===== src/rtl/mrnaiso_valve_sequencer.sv =====
// Pneumatic valve sequencer for the mRNA isolation bank: cells, beads, lysis, mix, separate, collect.
// Optional FLUSH phase after COLLECT is built only when MRNAISO_FLUSH_EN is defined.
module mrnaiso_valve_sequencer #(
  parameter logic [15:0] T_CELLS   = 16'd16,
  parameter logic [15:0] T_BEADS   = 16'd16,
  parameter logic [15:0] T_LYSIS   = 16'd32,
  parameter logic [15:0] PUMP_DIV  = 16'd4,
  parameter logic [15:0] MIX_REVS  = 16'd8,
  parameter logic [15:0] T_SEP     = 16'd32,
  parameter logic [15:0] T_COLLECT = 16'd16,
  parameter logic [15:0] T_FLUSH   = 16'd8
) (
  input  logic        clk,
  input  logic        rst,
  input  logic        start,
  input  logic        abort,
  input  logic        hold,
  output logic [12:0] ctrl_closed,
  output logic [12:0] flush,
  output logic        busy,
  output logic        done,
  output logic        aborted,
  output logic [2:0]  phase
);

  typedef enum logic [2:0] {
    S_IDLE, S_CELLS, S_BEADS, S_LYSIS, S_MIX, S_SEP, S_COLLECT, S_FLUSH
  } state_t;

  localparam int unsigned PD_EFF   = (PUMP_DIV == 16'd0) ? 1 : int'(PUMP_DIV);
  localparam int unsigned MR_EFF   = (MIX_REVS == 16'd0) ? 1 : int'(MIX_REVS);
  localparam logic [23:0] D_MIX    = 24'(6 * PD_EFF * MR_EFF);
  localparam logic [15:0] PD_RLD   = (PUMP_DIV == 16'd0) ? 16'd1 : PUMP_DIV;

  function automatic logic [23:0] eff(input logic [15:0] t);
    return (t == 16'd0) ? 24'd1 : {8'd0, t};
  endfunction

  function automatic logic [23:0] dur_of(input state_t s);
    case (s)
      S_CELLS:   return eff(T_CELLS);
      S_BEADS:   return eff(T_BEADS);
      S_LYSIS:   return eff(T_LYSIS);
      S_MIX:     return D_MIX;
      S_SEP:     return eff(T_SEP);
      S_COLLECT: return eff(T_COLLECT);
      S_FLUSH:   return eff(T_FLUSH);
      default:   return 24'd1;
    endcase
  endfunction

  // {pump3,pump2,pump1} closed bits for each peristaltic step
  function automatic logic [2:0] pump_pat(input logic [2:0] step);
    case (step)
      3'd0:    return 3'b110;
      3'd1:    return 3'b100;
      3'd2:    return 3'b101;
      3'd3:    return 3'b001;
      3'd4:    return 3'b011;
      3'd5:    return 3'b010;
      default: return 3'b110;
    endcase
  endfunction

  function automatic logic [12:0] ctrl_of(input state_t s, input logic [2:0] step);
    logic [12:0] v;
    v = 13'h1FFF;
    case (s)
      S_CELLS:   v[12:11] = 2'b00;
      S_BEADS:   begin v[10] = 1'b0; v[8] = 1'b0; end
      S_LYSIS:   v[2:1] = 2'b00;
      S_MIX:     v[6:4] = pump_pat(step);
      S_SEP:     begin v[9] = 1'b0; v[7] = 1'b0; end
      S_COLLECT: begin v[3] = 1'b0; v[0] = 1'b0; end
      S_FLUSH:   v = 13'h0000;
      default:   ;
    endcase
    return v;
  endfunction

  function automatic state_t next_of(input state_t s);
    case (s)
      S_IDLE:    return S_CELLS;
      S_CELLS:   return S_BEADS;
      S_BEADS:   return S_LYSIS;
      S_LYSIS:   return S_MIX;
      S_MIX:     return S_SEP;
      S_SEP:     return S_COLLECT;
`ifdef MRNAISO_FLUSH_EN
      S_COLLECT: return S_FLUSH;
`else
      S_COLLECT: return S_IDLE;
`endif
      default:   return S_IDLE;
    endcase
  endfunction

  state_t      r_state;
  logic [23:0] r_cnt;
  logic [15:0] r_div;
  logic [2:0]  r_step;
  logic [12:0] r_ctrl;
  logic        r_busy;
  logic        r_done;
  logic        r_aborted;
  logic        r_start;
`ifdef MRNAISO_FLUSH_EN
  logic [12:0] r_flush;
`endif

  state_t      w_target;
  logic        w_idle;
  logic        w_go;
  logic [2:0]  w_step_nxt;

  assign w_idle     = (r_state == S_IDLE);
  assign w_target   = next_of(r_state);
  assign w_go       = w_idle ? (r_start & ~abort) : (~abort & ~hold & (r_cnt <= 24'd1));
  assign w_step_nxt = (r_step == 3'd5) ? 3'd0 : r_step + 3'd1;

  // start is registered once in IDLE, so LOAD_CELLS begins the edge after it is sampled
  always_ff @(posedge clk) begin
    if (rst) begin
      r_state   <= S_IDLE;
      r_cnt     <= 24'd1;
      r_div     <= PD_RLD;
      r_step    <= 3'd0;
      r_ctrl    <= 13'h1FFF;
      r_busy    <= 1'b0;
      r_done    <= 1'b0;
      r_aborted <= 1'b0;
      r_start   <= 1'b0;
`ifdef MRNAISO_FLUSH_EN
      r_flush   <= 13'h0000;
`endif
    end else begin
      r_done    <= 1'b0;
      r_aborted <= 1'b0;
      r_start   <= w_idle & start & ~abort;
      if (!w_idle && abort) begin
        r_state   <= S_IDLE;
        r_ctrl    <= 13'h1FFF;
        r_busy    <= 1'b0;
        r_aborted <= 1'b1;
`ifdef MRNAISO_FLUSH_EN
        r_flush   <= 13'h0000;
`endif
      end else if (w_go) begin
        r_state <= w_target;
        r_cnt   <= dur_of(w_target);
        r_ctrl  <= ctrl_of(w_target, 3'd0);
        r_busy  <= (w_target != S_IDLE);
        r_done  <= (w_target == S_IDLE);
        r_step  <= 3'd0;
        r_div   <= PD_RLD;
`ifdef MRNAISO_FLUSH_EN
        r_flush <= (w_target == S_FLUSH) ? 13'h1FFF : 13'h0000;
`endif
      end else if (!w_idle && !hold) begin
        r_cnt <= r_cnt - 24'd1;
        if (r_state == S_MIX) begin
          if (r_div <= 16'd1) begin
            r_div  <= PD_RLD;
            r_step <= w_step_nxt;
            r_ctrl <= ctrl_of(S_MIX, w_step_nxt);
          end else begin
            r_div <= r_div - 16'd1;
          end
        end
      end
    end
  end

  assign ctrl_closed = r_ctrl;
  assign busy        = r_busy;
  assign done        = r_done;
  assign aborted     = r_aborted;
  assign phase       = r_state;
`ifdef MRNAISO_FLUSH_EN
  assign flush       = r_flush;
`else
  assign flush       = 13'h0000;
`endif

endmodule

===== config.mk =====
export PLATFORM = ihp-sg13g2
export DESIGN_NAME = mrnaiso_valve_sequencer
export DESIGN_NICKNAME = d
export VERILOG_FILES = /design/src/rtl/mrnaiso_valve_sequencer.sv
export SDC_FILE = /design/constraint.sdc
export NUM_CORES = 1
export LEC_CHECK = 0
export CAP_MARGIN = 20
export CORE_UTILIZATION = 46
export CTS_CLUSTER_DIAMETER = 40
export DETAILED_ROUTE_END_ITERATION = 8
export DONT_BUFFER_PORTS = 1
export GPL_ROUTABILITY_DRIVEN = 1
export PLACE_DENSITY = 0.75
export SLEW_MARGIN = 0
export SYNTH_ARGS = -nofsm -noshare
export SYNTH_HDL_FRONTEND = slang
export SYNTH_SLANG_ARGS = --single-unit

===== constraint.sdc =====
create_clock -name clk -period 2.5 [get_ports clk]
set_clock_uncertainty 0.1 [all_clocks]
set_input_delay 0.375 -clock clk [delete_from_list [all_inputs] [get_ports clk]]
set_output_delay 0.375 -clock clk [all_outputs]
set_load 0.01 [all_outputs]

== Word level (Yosys, flattened, before mapping) ==
Cells that the tools add are included.

* Reductions and logical operators: 23
* $mul: 0
* Magnitude comparators: 2
* Bitwise gates (word level): 9
* Multiplexer cells: 26
* $add $sub $neg: 3
* Shift operators: 0
* Div/mod/pow operators: 0
* Eq/ne operators: 18

{| class="wikitable"
|+ Operator list
! operator !! count
|-
| $mux W16 || 4
|-
| $mux W13 || 4
|-
| $mux W24 || 2
|-
| $pmux W8 S4 || 1
|-
| $eq A3 B3 Y1 const B || 9
|-
| $le A24 B1 Y1 const B || 1
|-
| $sub A24 B1 Y24 const B || 1
|-
| $eq A3 B2 Y1 const B || 6
|-
| $pmux W3 S6 || 1
|-
| $le A16 B1 Y1 const B || 1
|-
| $sub A16 B1 Y16 const B || 1
|-
| $mux W3 || 5
|-
| $pmux W3 S5 || 1
|-
| $reduce_or A2 Y1 || 7
|-
| $eq A3 B1 Y1 const B || 3
|-
| $logic_not A3 Y1 || 2
|-
| $pmux W3 S2 || 1
|-
| $reduce_and A3 Y1 || 2
|-
| $reduce_bool A2 Y1 || 3
|-
| $reduce_or A3 Y1 || 2
|-
| $and A1 B1 Y1 || 5
|-
| $mux W1 || 5
|-
| $mux W2 || 2
|-
| $not A1 Y1 || 4
|-
| other kinds (6) || 8
|}

* ROM bits: 0
* Input bits: 5
* Register bits after elaboration: 63
* Memory bits (writable): 0
* Bits in latches: 0
* Word-level logic and storage cells: 90
* Output and inout port bits: 32
* Memories kept: 0

== Depth between registers and ports, before layout ==
Gate-level depths: netlist (run 1).

* Depth after elaboration: 8
* Mapped depth: 9
* Gate-level depth less buffers: 6

== Worst setup path after synthesis (run 1) ==
OpenSTA, ideal clock, no wires.

* Path type: input to register
* From: in abort
* To: reg r_div[4]
* Setup time: 0.118 ns
* Path slack: 1.019 ns
* Arrival time: 1.263 ns
* Data required time: 2.282 ns
* Path buffers: 1
* Stages on the path: 7
* Cells stage by stage: buf_2 -> nor2b_1 -> a21oi_1 -> nand2_1 -> nor2_1 -> a21o_1 -> mux2_1

* Longest elaborated chain between the ends: 6
* Elaborated cells between the ends (all ways): 11
* Those cells by class: 2 x mux; 5 x bitwise; 4 x reduce/logical

{| class="wikitable"
|+ RTL lines
! what !! line !! source
|-
| start: declaration || 16 || <nowiki>input logic abort,</nowiki>
|-
| $not A1 Y1 || 118 || <nowiki>assign w_go = w_idle ? (r_start & ~abort) : (~abort & ~hold & (r_cnt <= 24'd1));</nowiki>
|-
| $and A1 B1 Y1 (2 in series) || 118 ||
|-
| $mux W1 || 118 ||
|-
| $reduce_bool A2 Y1 (no line) || -- ||
|-
| $reduce_and A3 Y1 (no line) || -- ||
|-
| end signal: assignment || 167 || <nowiki>r_div <= r_div - 16'd1;</nowiki>
|-
| end: declaration || 100 || <nowiki>logic [15:0] r_div;</nowiki>
|}

Several ways; a longest one is shown, not always the timed one.
A chain may end at the register's enable or synchronous reset.

== Final worst setup path (run 1) ==
* From: reg r_cnt[1]
* To: reg r_ctrl[10], in the netlist ctrl_closed[10]

* Longest elaborated chain between the ends: 5
* Elaborated cells between the ends (all ways): 8
* Those cells by class: 1 x order compare; 2 x mux; 1 x bitwise; 4 x reduce/logical

{| class="wikitable"
|+ RTL lines
! what !! line !! source
|-
| start: declaration || 99 || <nowiki>logic [23:0] r_cnt;</nowiki>
|-
| start signal: assignment || 150 || <nowiki>r_cnt <= dur_of(w_target);</nowiki>
|-
| start signal: assignment || 160 || <nowiki>r_cnt <= r_cnt - 24'd1;</nowiki>
|-
| $le A24 B1 Y1 (*) || 118 ||
|-
| $and A1 B1 Y1 (*) || 118 ||
|-
| $mux W1 (*) || 118 ||
|-
| $reduce_bool A2 Y1 (no line) || -- ||
|-
| $reduce_and A3 Y1 (no line) || -- ||
|-
| end signal: assignment || 151 || <nowiki>r_ctrl <= ctrl_of(w_target, 3'd0);</nowiki>
|-
| end signal: assignment || 165 || <nowiki>r_ctrl <= ctrl_of(S_MIX, w_step_nxt);</nowiki>
|-
| end: declaration || 102 || <nowiki>logic [12:0] r_ctrl;</nowiki>
|}

Mark *: on every way between the ends. The rest lies on a longest branch, timed or not.

==> flow_summary.toml, run 1 <==
[status]
outcome = "finished with violations"
violations = "fanout limit"

[clock_tree]
ctsResizeCount = 0
h-tree-depth = 4
cts_root_buf = "buf_4"
cts.clk_slew.worst_paths_ns = 0.03
clock_latency_ns = 0.33
cts_tree = "built"
cts_made_buffers = 17
cts.sinks = 58
cts_max_path_buffers = 2

[global_routing]
top_usage_layer = "Metal2"
grt_use_metal4 = 0.001647
metal2_usage = 0.1923
grt.total_usage = 0.07560
metal3_usage = 0.1169
grt_max_degree = 17
grt.overflow.total = 0
grt_first_pass_wirelength_um = 19050
antenna_found_initial = 0
grt_pass1_vias = 3054

[route]
num_vias = 3048
drc = 0
avgRoutedWirePerCell_um = 24.33
drt-pass1-iter-count = 4
ant_nets = 0
drt_iter0_markers = 164
metal2Wirelength_um = 5947
wl_metal4_um = 700
drt-total-wl_um = 11870
wl_metal3_um = 5220
avgViaCountPerCell = 6.246

[synthesis]
ys.flop_type = "dfrbpq_1"
synth_mux_area_frac = 0.01495
synth_comb_area_leader = "simple AND/OR/NAND/NOR gates"
synth-simple-area-share = 0.2730
synth-compound-area-share = 0.1748
yosysUniqueCellTypes = 31
syn_avg_cell_area_um2 = 14.80
netlist_area_mm2 = 0.006069
postSynthCellCount = 410
yosysSeqAreaShare = 0.4682
ys.warnings.count = 1
synthXorXnorAreaFrac = 0.004784
ys_ff_latch = 58

[worst_setup_path]
r2r_setup_slack_ns = 0.49
r2r_start = "r_cnt[1]"
crit_fanout = 8
startpoint = "r_cnt[1]"
end_kind = "flip-flop"
required_ns = 2.59
cpMaxStageDelayCell = "nor4_1"
startpoint_type = "flip-flop"
crit_arrival_ns = 2.11
critical-path-max-stage-delay_ns = 0.31
worstSetupPathType = "flip-flop to flip-flop"
ff2ff_path_depth = 8
crit_top_cell = "buf_1"
cp_cell_sequence = "nor4_1, nand4_1, nor3_2, buf_1, buf_1, nand3b_1, nor2_1, a22oi_1"
rr_endpoint = "ctrl_closed[10]"

[placed_design]
detailedPlace.worstSlack_ns = 0.5030
gp_congestion = 0.4757
port-buffer-count = 0
hpwl_um = 8808

[floorplan]
start_util = 0.4685
chipWidth_um = 149.9
io_pins = 37
core_mm2 = 0.01295
taps = 0
placement_rows = 30
die_area_mm2 = 0.02246
die_h_um = 149.9

[power_and_ir_drop]
p_per_area_mw_per_mm2 = 313.8
leakage_nw = 406.8
power_mw = 2.164
vdd_ir_drop_max_mv = 4.575

[timing]
whs_ns = 0.05796
clock.fmax_ghz = 0.4965
fin_ws_ns = 0.4858
fin_tns_setup_ns = 0
tightestPinTransition_ns = 0.4619
drv_fanout = 1
final_max_slew_viol_count = 0
rsz0062_at_grt = "false"
timing.final.crit_share = 0.8057
slew_headroom = 0.8158
setup_violations = 0
hold_viol = 0
fin_crit_ns = 2.014

[worst_hold_path]
holdPathEnd = "r_start"
worstHoldPathType = "input pin to flip-flop"
hp-start = "start"
holdPathStages = 1

[finish]
diodes = 0
areaGrowthSynthToFinish_pct = 13.63
utilization = 0.5324
drive_above_1_share = 0.04918
fin_nets = 489

[job]
drv_cap = 0
## timing repair
| item | 4_1_cts | 5_1_grt |
|---|---|---|
| hold buffers | 2 | 1 |
| endpoints found under the setup margin | 0 | 0 |
| endpoints found under the hold margin | 9 | 7 |
| setup buffers | 0 | 0 |
## layout by cell type, fill, tap and decap left out, types with 3 or more instances in the layout
cell type and count:
a21o_1 8, and2_1 4, nand3b_1 7, or2_1 9, or3_1 5, nor3_1 22
nand2_1 33, and4_1 4, o21ai_1 46, dlygate4sd3_1 3, a22oi_1 14, nand3_1 13
nand4_1 11, dfrbpq_1 58, inv_1 24, tiehi 58, nor2b_1 8, buf_1 18
tielo 13, buf_8 16, nor4_1 9, mux2_1 5, nand2b_1 6, nor3_2 4
nor2_1 38, a21oi_1 43
## metal layers
layer / part of all wire / vias to the layer above
Metal5: 0.00025 / -
Metal4: 0.059 / 2
Metal3: 0.44 / 118
Metal2: 0.50 / 1365
Metal1: - / 1563
## where the power goes
group | total (mW) | switching [mW] | internal, mW
Combinational | 0.131 | 0.0927 | 0.0385
Sequential | 1.26 | 0.0103 | 1.25
Clock | 0.772 | 0.283 | 0.488
Total | 2.16 | 0.386 | 1.78
## flip-flops by register name, summed over array words and instances, names as in the netlist
| register | flops |
|---|---|
| done | 1 |
| ctrl_closed | 8 |
| r_start | 1 |
| busy | 1 |
| aborted | 1 |
| r_cnt | 24 |
| r_step | 3 |
| phase | 3 |
| r_div | 16 |
## worst max path at each step
stage                            endpoint  slack [ns]  cells past startpoint
after floorplan                  r_div[4]        1.02                      7
after global placement           phase[0]        0.64                      8
after detailed placement  ctrl_closed[10]        0.50                      8
after CTS                 ctrl_closed[10]        0.49                      8
after global routing             phase[0]        0.34                      8
final                     ctrl_closed[10]        0.49                      8
## worst max-delay path, delay by kind of cell (launching register included)
| kind | cells | cell delay (ns) |
|---|---|---|
| buf+inv | 2 | 0.42 |
| compound gates | 1 | 0.08 |
| flops | 1 | 0.21 |
| simple gates | 5 | 1.07 |
## cell usage after synthesis, types with 4 or more instances
cell type  count  share of area
nor3_1        22          0.033
o21ai_1       46          0.069
buf_1         28          0.033
nor4_1         9          0.016
inv_1         18          0.016
nor2b_1        8          0.012
and4_1         4         0.0096
a21o_1         8          0.017
nor2_1        38          0.045
and2_1         4         0.0060
or3_1          5          0.010
or2_1          9          0.013
dfrbpq_1      58           0.47
nand4_1       11          0.020
a22oi_1       14          0.025
nand2b_1       6         0.0090
nand2_1       33          0.039
nor3_2         4          0.011
buf_2          5         0.0075
mux2_1         5          0.015
nand3_1       13          0.019
nand3b_1       7          0.015
a21oi_1       43          0.064
## per-stage QoR
stage,instances,area [um2]
final,488,6897
after CTS,486,6873
after global placement,461,6416
after detailed placement,461,6416
after global routing,488,6897
after floorplan,479,6570
## cell families (layout without fill, tap and decap cells)
kind of cell,after synthesis,in the layout
and+or+nand+nor,179,179
AOI/OAI and AO/OA,111,111
DFF,58,58
buffers and inverters,53,62
muxes,5,5
other,2,71
xor gates and xnor gates,2,2
## final cells by class
class,instances,area [um2]
Clock inverter,6,32.66
Inverter,18,97.98
Tie cell,71,515.3
Clock buffer,17,391.9
Sequential cell,58,2841
Timing Repair Buffer,21,179.6
Multi-Input combinational cell,297,2838
Fill cell,737,6058
Note: power is estimated with default switching activity, not from simulation.
==> inputs of run 2 (changes only) <==
Clock period 2.5 ns to 2.05 ns, I/O delays scaled along.
==> flow_summary.toml, run 2 (synthesized netlist as in run 1, its figures left out) <==
[clock_tree]
h-tree-depth = 4
ctsResizeCount = 0
cts_made_buffers = 17
cts_max_path_buffers = 2
cts_tree = "built"
clock_latency_ns = 0.33
cts.sinks = 58
cts_root_buf = "buf_4"
cts.clk_slew.worst_paths_ns = 0.03

[worst_setup_path]
worstSetupPathType = "flip-flop to flip-flop"
critical-path-max-stage-delay_ns = 0.27
cpMaxStageDelayCell = "nor3_1"
crit_fanout = 7
end_kind = "flip-flop"
required_ns = 2.15
cp_cell_sequence = "nor3_1, nand4_1, nor3_2, buf_2, buf_1, o21ai_1, mux2_1, nor2_1"
crit_arrival_ns = 1.97
startpoint_type = "flip-flop"

[floorplan]
start_util = 0.4685
die_area_mm2 = 0.02246
io_pins = 37
taps = 0
chipWidth_um = 149.9
placement_rows = 30
core_mm2 = 0.01295
die_h_um = 149.9

[timing]
clock.fmax_ghz = 0.5355
fin_crit_ns = 1.868
timing.final.crit_share = 0.9110
fin_tns_setup_ns = 0
slew_headroom = 0.8238
whs_ns = 0.02619
setup_violations = 0
final_max_slew_viol_count = 0
rsz0062_at_grt = "false"
tightestPinTransition_ns = 0.4417
drv_fanout = 1
hold_viol = 0

[placed_design]
place_inst = 464
hpwl_um = 8732
port-buffer-count = 0
dpl_cell_area_mm2 = 0.006439
gp_congestion = 0.4771

[finish]
diodes = 0
stdcell_area_mm2 = 0.006935
drive_above_1_share = 0.05071
multiInputGateArea_mm2 = 0.002838
regMostFlops = "r_cnt"
utilization = 0.5353
fin_cells = 493
mostFrequentLayoutCells = "dfrbpq_1 (58), tiehi (58), o21ai_1 (46), a21oi_1 (43), nor2_1 (38)"
regArea_mm2 = 0.002841
fill_cells = 760
fin_nets = 494
areaGrowthSynthToFinish_pct = 14.26
largest_reg_flops = 24

[power_and_ir_drop]
p_per_area_mw_per_mm2 = 379.3
vdd_ir_drop_max_mv = 3.520
leakage_nw = 400.7

[route]
ant_nets = 0
drt_iter0_markers = 269
num_vias = 3107
drc = 0
avgViaCountPerCell = 6.302
drt-pass1-iter-count = 4
drt-total-wl_um = 12030
avgRoutedWirePerCell_um = 24.39

[global_routing]
antenna_found_initial = 0
grt_max_degree = 20
grt.total_usage = 0.07546
grt_pass1_vias = 3083
grt.overflow.total = 0
grt_first_pass_wirelength_um = 19130

[status]
outcome = "finished with violations"
violations = "fanout limit"

[worst_hold_path]
worstHoldPathType = "input pin to flip-flop"

[job]
drv_cap = 0
==> run 2: cell type report <==
class | instances | share of cell area
timing repair buffer | 26 | 0.03140
tie | 71 | 0.07431
inverter | 18 | 0.01413
clock inverter | 6 | 0.004710
sequential | 58 | 0.4097
multi-input combinational | 297 | 0.4092
clock buffer | 17 | 0.05651
==> run 2: report_power, final <==
part	internal (mW)	total, mW	switching (mW)
Sequential	1.53	1.54	0.0126
Clock	0.595	0.927	0.332
Combinational	0.0482	0.165	0.116
==> run 2: stage by stage <==
stage | power (mW) | setup WS (ns)
after detailed placement | 1.700 | 0.2390
after global placement | 1.698 | 0.2905
after global routing | 2.726 | 0.02733
final | 2.630 | 0.1824
after floorplan | 1.672 | 0.6030
after CTS | 2.644 | 0.2228
==> run 2: layer usage <==
metal | wire length (um) | GRT usage | part of all wire | vias up
Metal1 | - | - | - | 1571
Metal5 | 52 | 0 | 0.0043 | -
Metal4 | 867 | 0.004530 | 0.072 | 4
Metal2 | 5966 | 0.1903 | 0.50 | 1407
Metal3 | 5138 | 0.1158 | 0.43 | 125
==> run 2: repair_timing <==
item	in CTS	in global routing
setup buffers	0	0
hold buffers	3	0
endpoints found under the hold margin	20	0
==> run 2: critical path: cells and delay by family (launching register included) <==
kind | cells | cell delay, ns
AOI/OAI and AO/OA | 1 | 0.13
and+or+nand+nor | 4 | 0.79
buffers and inverters | 2 | 0.36
muxes | 1 | 0.14
DFF | 1 | 0.22
==> run 2: final timing paths <==
check	end	start	depth (start not counted)	slack, ns
setup / recovery	phase[0]	r_cnt[15]	8	0.18
hold / removal	r_step[1]	rst	3	0.03
setup reg to reg	phase[0]	r_cnt[15]	8	0.18
hold reg to reg	r_div[15]	r_div[15]	2	0.19
==> inputs of run 3 (changes only) <==
Settings changed: CORE_ASPECT_RATIO set to 1.25.
==> flow_summary.toml, run 3 (synthesized netlist as in run 1, its figures left out) <==
[status]
outcome = "finished with violations"
violations = "fanout limit"

[route]
avgViaCountPerCell = 6.187
metal2Wirelength_um = 5787
wl_metal4_um = 1071
drt-total-wl_um = 11600
num_vias = 3050
avgRoutedWirePerCell_um = 23.53
drt-pass1-iter-count = 4
drt_iter0_markers = 232
drc = 0
wl_metal3_um = 4710
ant_nets = 0

[finish]
areaGrowthSynthToFinish_pct = 14.23
mostFrequentLayoutCells = "dfrbpq_1 (58), tiehi (58), o21ai_1 (46), a21oi_1 (43), nor2_1 (38)"
multiInputGateArea_mm2 = 0.002838
stdcell_area_mm2 = 0.006933
fin_nets = 494
fill_cells = 737
largest_reg_flops = 24
drive_above_1_share = 0.04868
regMostFlops = "r_cnt"
fin_cells = 493
regArea_mm2 = 0.002841
diodes = 0

[global_routing]
antenna_found_initial = 0
grt.total_usage = 0.07452
grt.overflow.total = 0
grt_first_pass_wirelength_um = 18450
grt_pass1_vias = 2879
grt_max_degree = 20

[power_and_ir_drop]
p_per_area_mw_per_mm2 = 379.1
vdd_ir_drop_max_mv = 5.982
power_mw = 2.628
leakage_nw = 389.9

[placed_design]
dpl_cell_area_mm2 = 0.006437
gp_congestion = 0.5019
place_inst = 464
hpwl_um = 8730
port-buffer-count = 0

[worst_setup_path]
crit_fanout = 6
r2r_setup_slack_ns = 0.29
startpoint = "r_div[2]"
cpMaxStageDelayCell = "nand4_1"
critical-path-max-stage-delay_ns = 0.37
crit_arrival_ns = 1.87
rr_endpoint = "ctrl_closed[4]"
startpoint_type = "flip-flop"
ff2ff_path_depth = 6
required_ns = 2.16
critPathTopFamily = "simple AND/OR/NAND/NOR gates"
path_buf_inv = 0
end_kind = "flip-flop"
r2r_start = "r_div[2]"
worstSetupPathType = "flip-flop to flip-flop"
cp_cell_sequence = "nor4_1, nand4_1, nor3_2, mux2_1, nor3_1, o21ai_1"
cp.depth = 6
crit_end = "ctrl_closed[4]"

[floorplan]
chipWidth_um = 137.7
placement_rows = 33
io_pins = 37
core_mm2 = 0.01275
die_h_um = 163.4
die_area_mm2 = 0.02251
start_util = 0.4759
taps = 0

[timing]
timing.final.crit_share = 0.8585
clock.fmax_ghz = 0.5682
fin_crit_ns = 1.760
tightestPinTransition_ns = 0.4298
final_max_slew_viol_count = 0
hold_viol = 0
rsz0062_at_grt = "false"
drv_fanout = 1
slew_headroom = 0.8286
fin_tns_setup_ns = 0
setup_violations = 0

[clock_tree]
cts.sinks = 58
post-cts-setup-buffer-count = 0
h-tree-depth = 4
cts.clk_slew.worst_paths_ns = 0.03
ctsResizeCount = 0
cts_max_path_buffers = 2
clock_latency_ns = 0.34
cts_root_buf = "buf_4"
cts_tree = "built"
cts_made_buffers = 17

[job]
drv_cap = 0

[worst_hold_path]
worstHoldPathType = "input pin to flip-flop"
[run 3: cell types whose count changed in the layout (fill, tap and decap cells not counted)]
cell and change:
buf_1 +1, buf_2 -1
[run 3: what timing repair did]
| action | 4_1_cts | 5_1_grt |
|---|---|---|
| endpoints found under the setup margin | 0 | 0 |
| hold endpoints to repair | 20 | 0 |
| hold buffers | 3 | 0 |
[run 3: cell type report]
| cell class | count | area share |
|---|---|---|
| flip-flops and latches | 58 | 0.4098 |
| tie cells | 71 | 0.07433 |
| inverters | 18 | 0.01413 |
| clock inverters | 6 | 0.004711 |
| clock buffers | 17 | 0.05653 |
| repair buffers | 26 | 0.03114 |
| multi-input cells | 297 | 0.4093 |
[run 3: routing by layer]
| metal | vias to the layer above | track usage | share of wire |
|---|---|---|---|
| Metal1 | 1575 | - | - |
| Metal2 | 1327 | 0.2035 | 0.50 |
| Metal3 | 145 | 0.1056 | 0.41 |
| Metal4 | 3 | 0.003388 | 0.092 |
| Metal5 | - | 0 | 0.0026 |
[run 3: per-stage QoR]
stage                     worst slack, ns    util  hold slack (ns)
after floorplan                    0.6030       -           0.1545
after detailed placement           0.2956  0.5048           0.1715
after global routing              0.06445  0.5436         0.003633
after global placement             0.3202  0.5048           0.1649
final                              0.2902  0.5436          0.01902
after CTS                          0.2859  0.5419         0.006457
[run 3: worst min-delay path by stage]
stage | slack, ns | to | cells past startpoint | from
after floorplan | 0.15 | r_cnt[23] | 2 | r_cnt[23]
after global placement | 0.16 | r_cnt[23] | 2 | r_cnt[23]
after detailed placement | 0.17 | r_cnt[23] | 2 | r_cnt[23]
after CTS | 0.006 | r_start | 2 | abort
after global routing | 0.004 | r_cnt[17] | 3 | rst
final | 0.02 | r_start | 2 | abort
[run 3: power breakdown]
| group | switching [mW] | internal, mW | total [mW] |
|---|---|---|---|
| logic | 0.114 | 0.0480 | 0.162 |
| registers | 0.0119 | 1.53 | 1.54 |
| clock network | 0.333 | 0.596 | 0.929 |
| total | 0.459 | 2.17 | 2.63 |
[run 3: worst reg2reg max path, stage delays in order, from the launching register on]
cell and delay, ns:
dfrbpq_1 0.20, nor4_1 0.31, nand4_1 0.37, nor3_2 0.27
mux2_1 0.22, nor3_1 0.09, o21ai_1 0.08
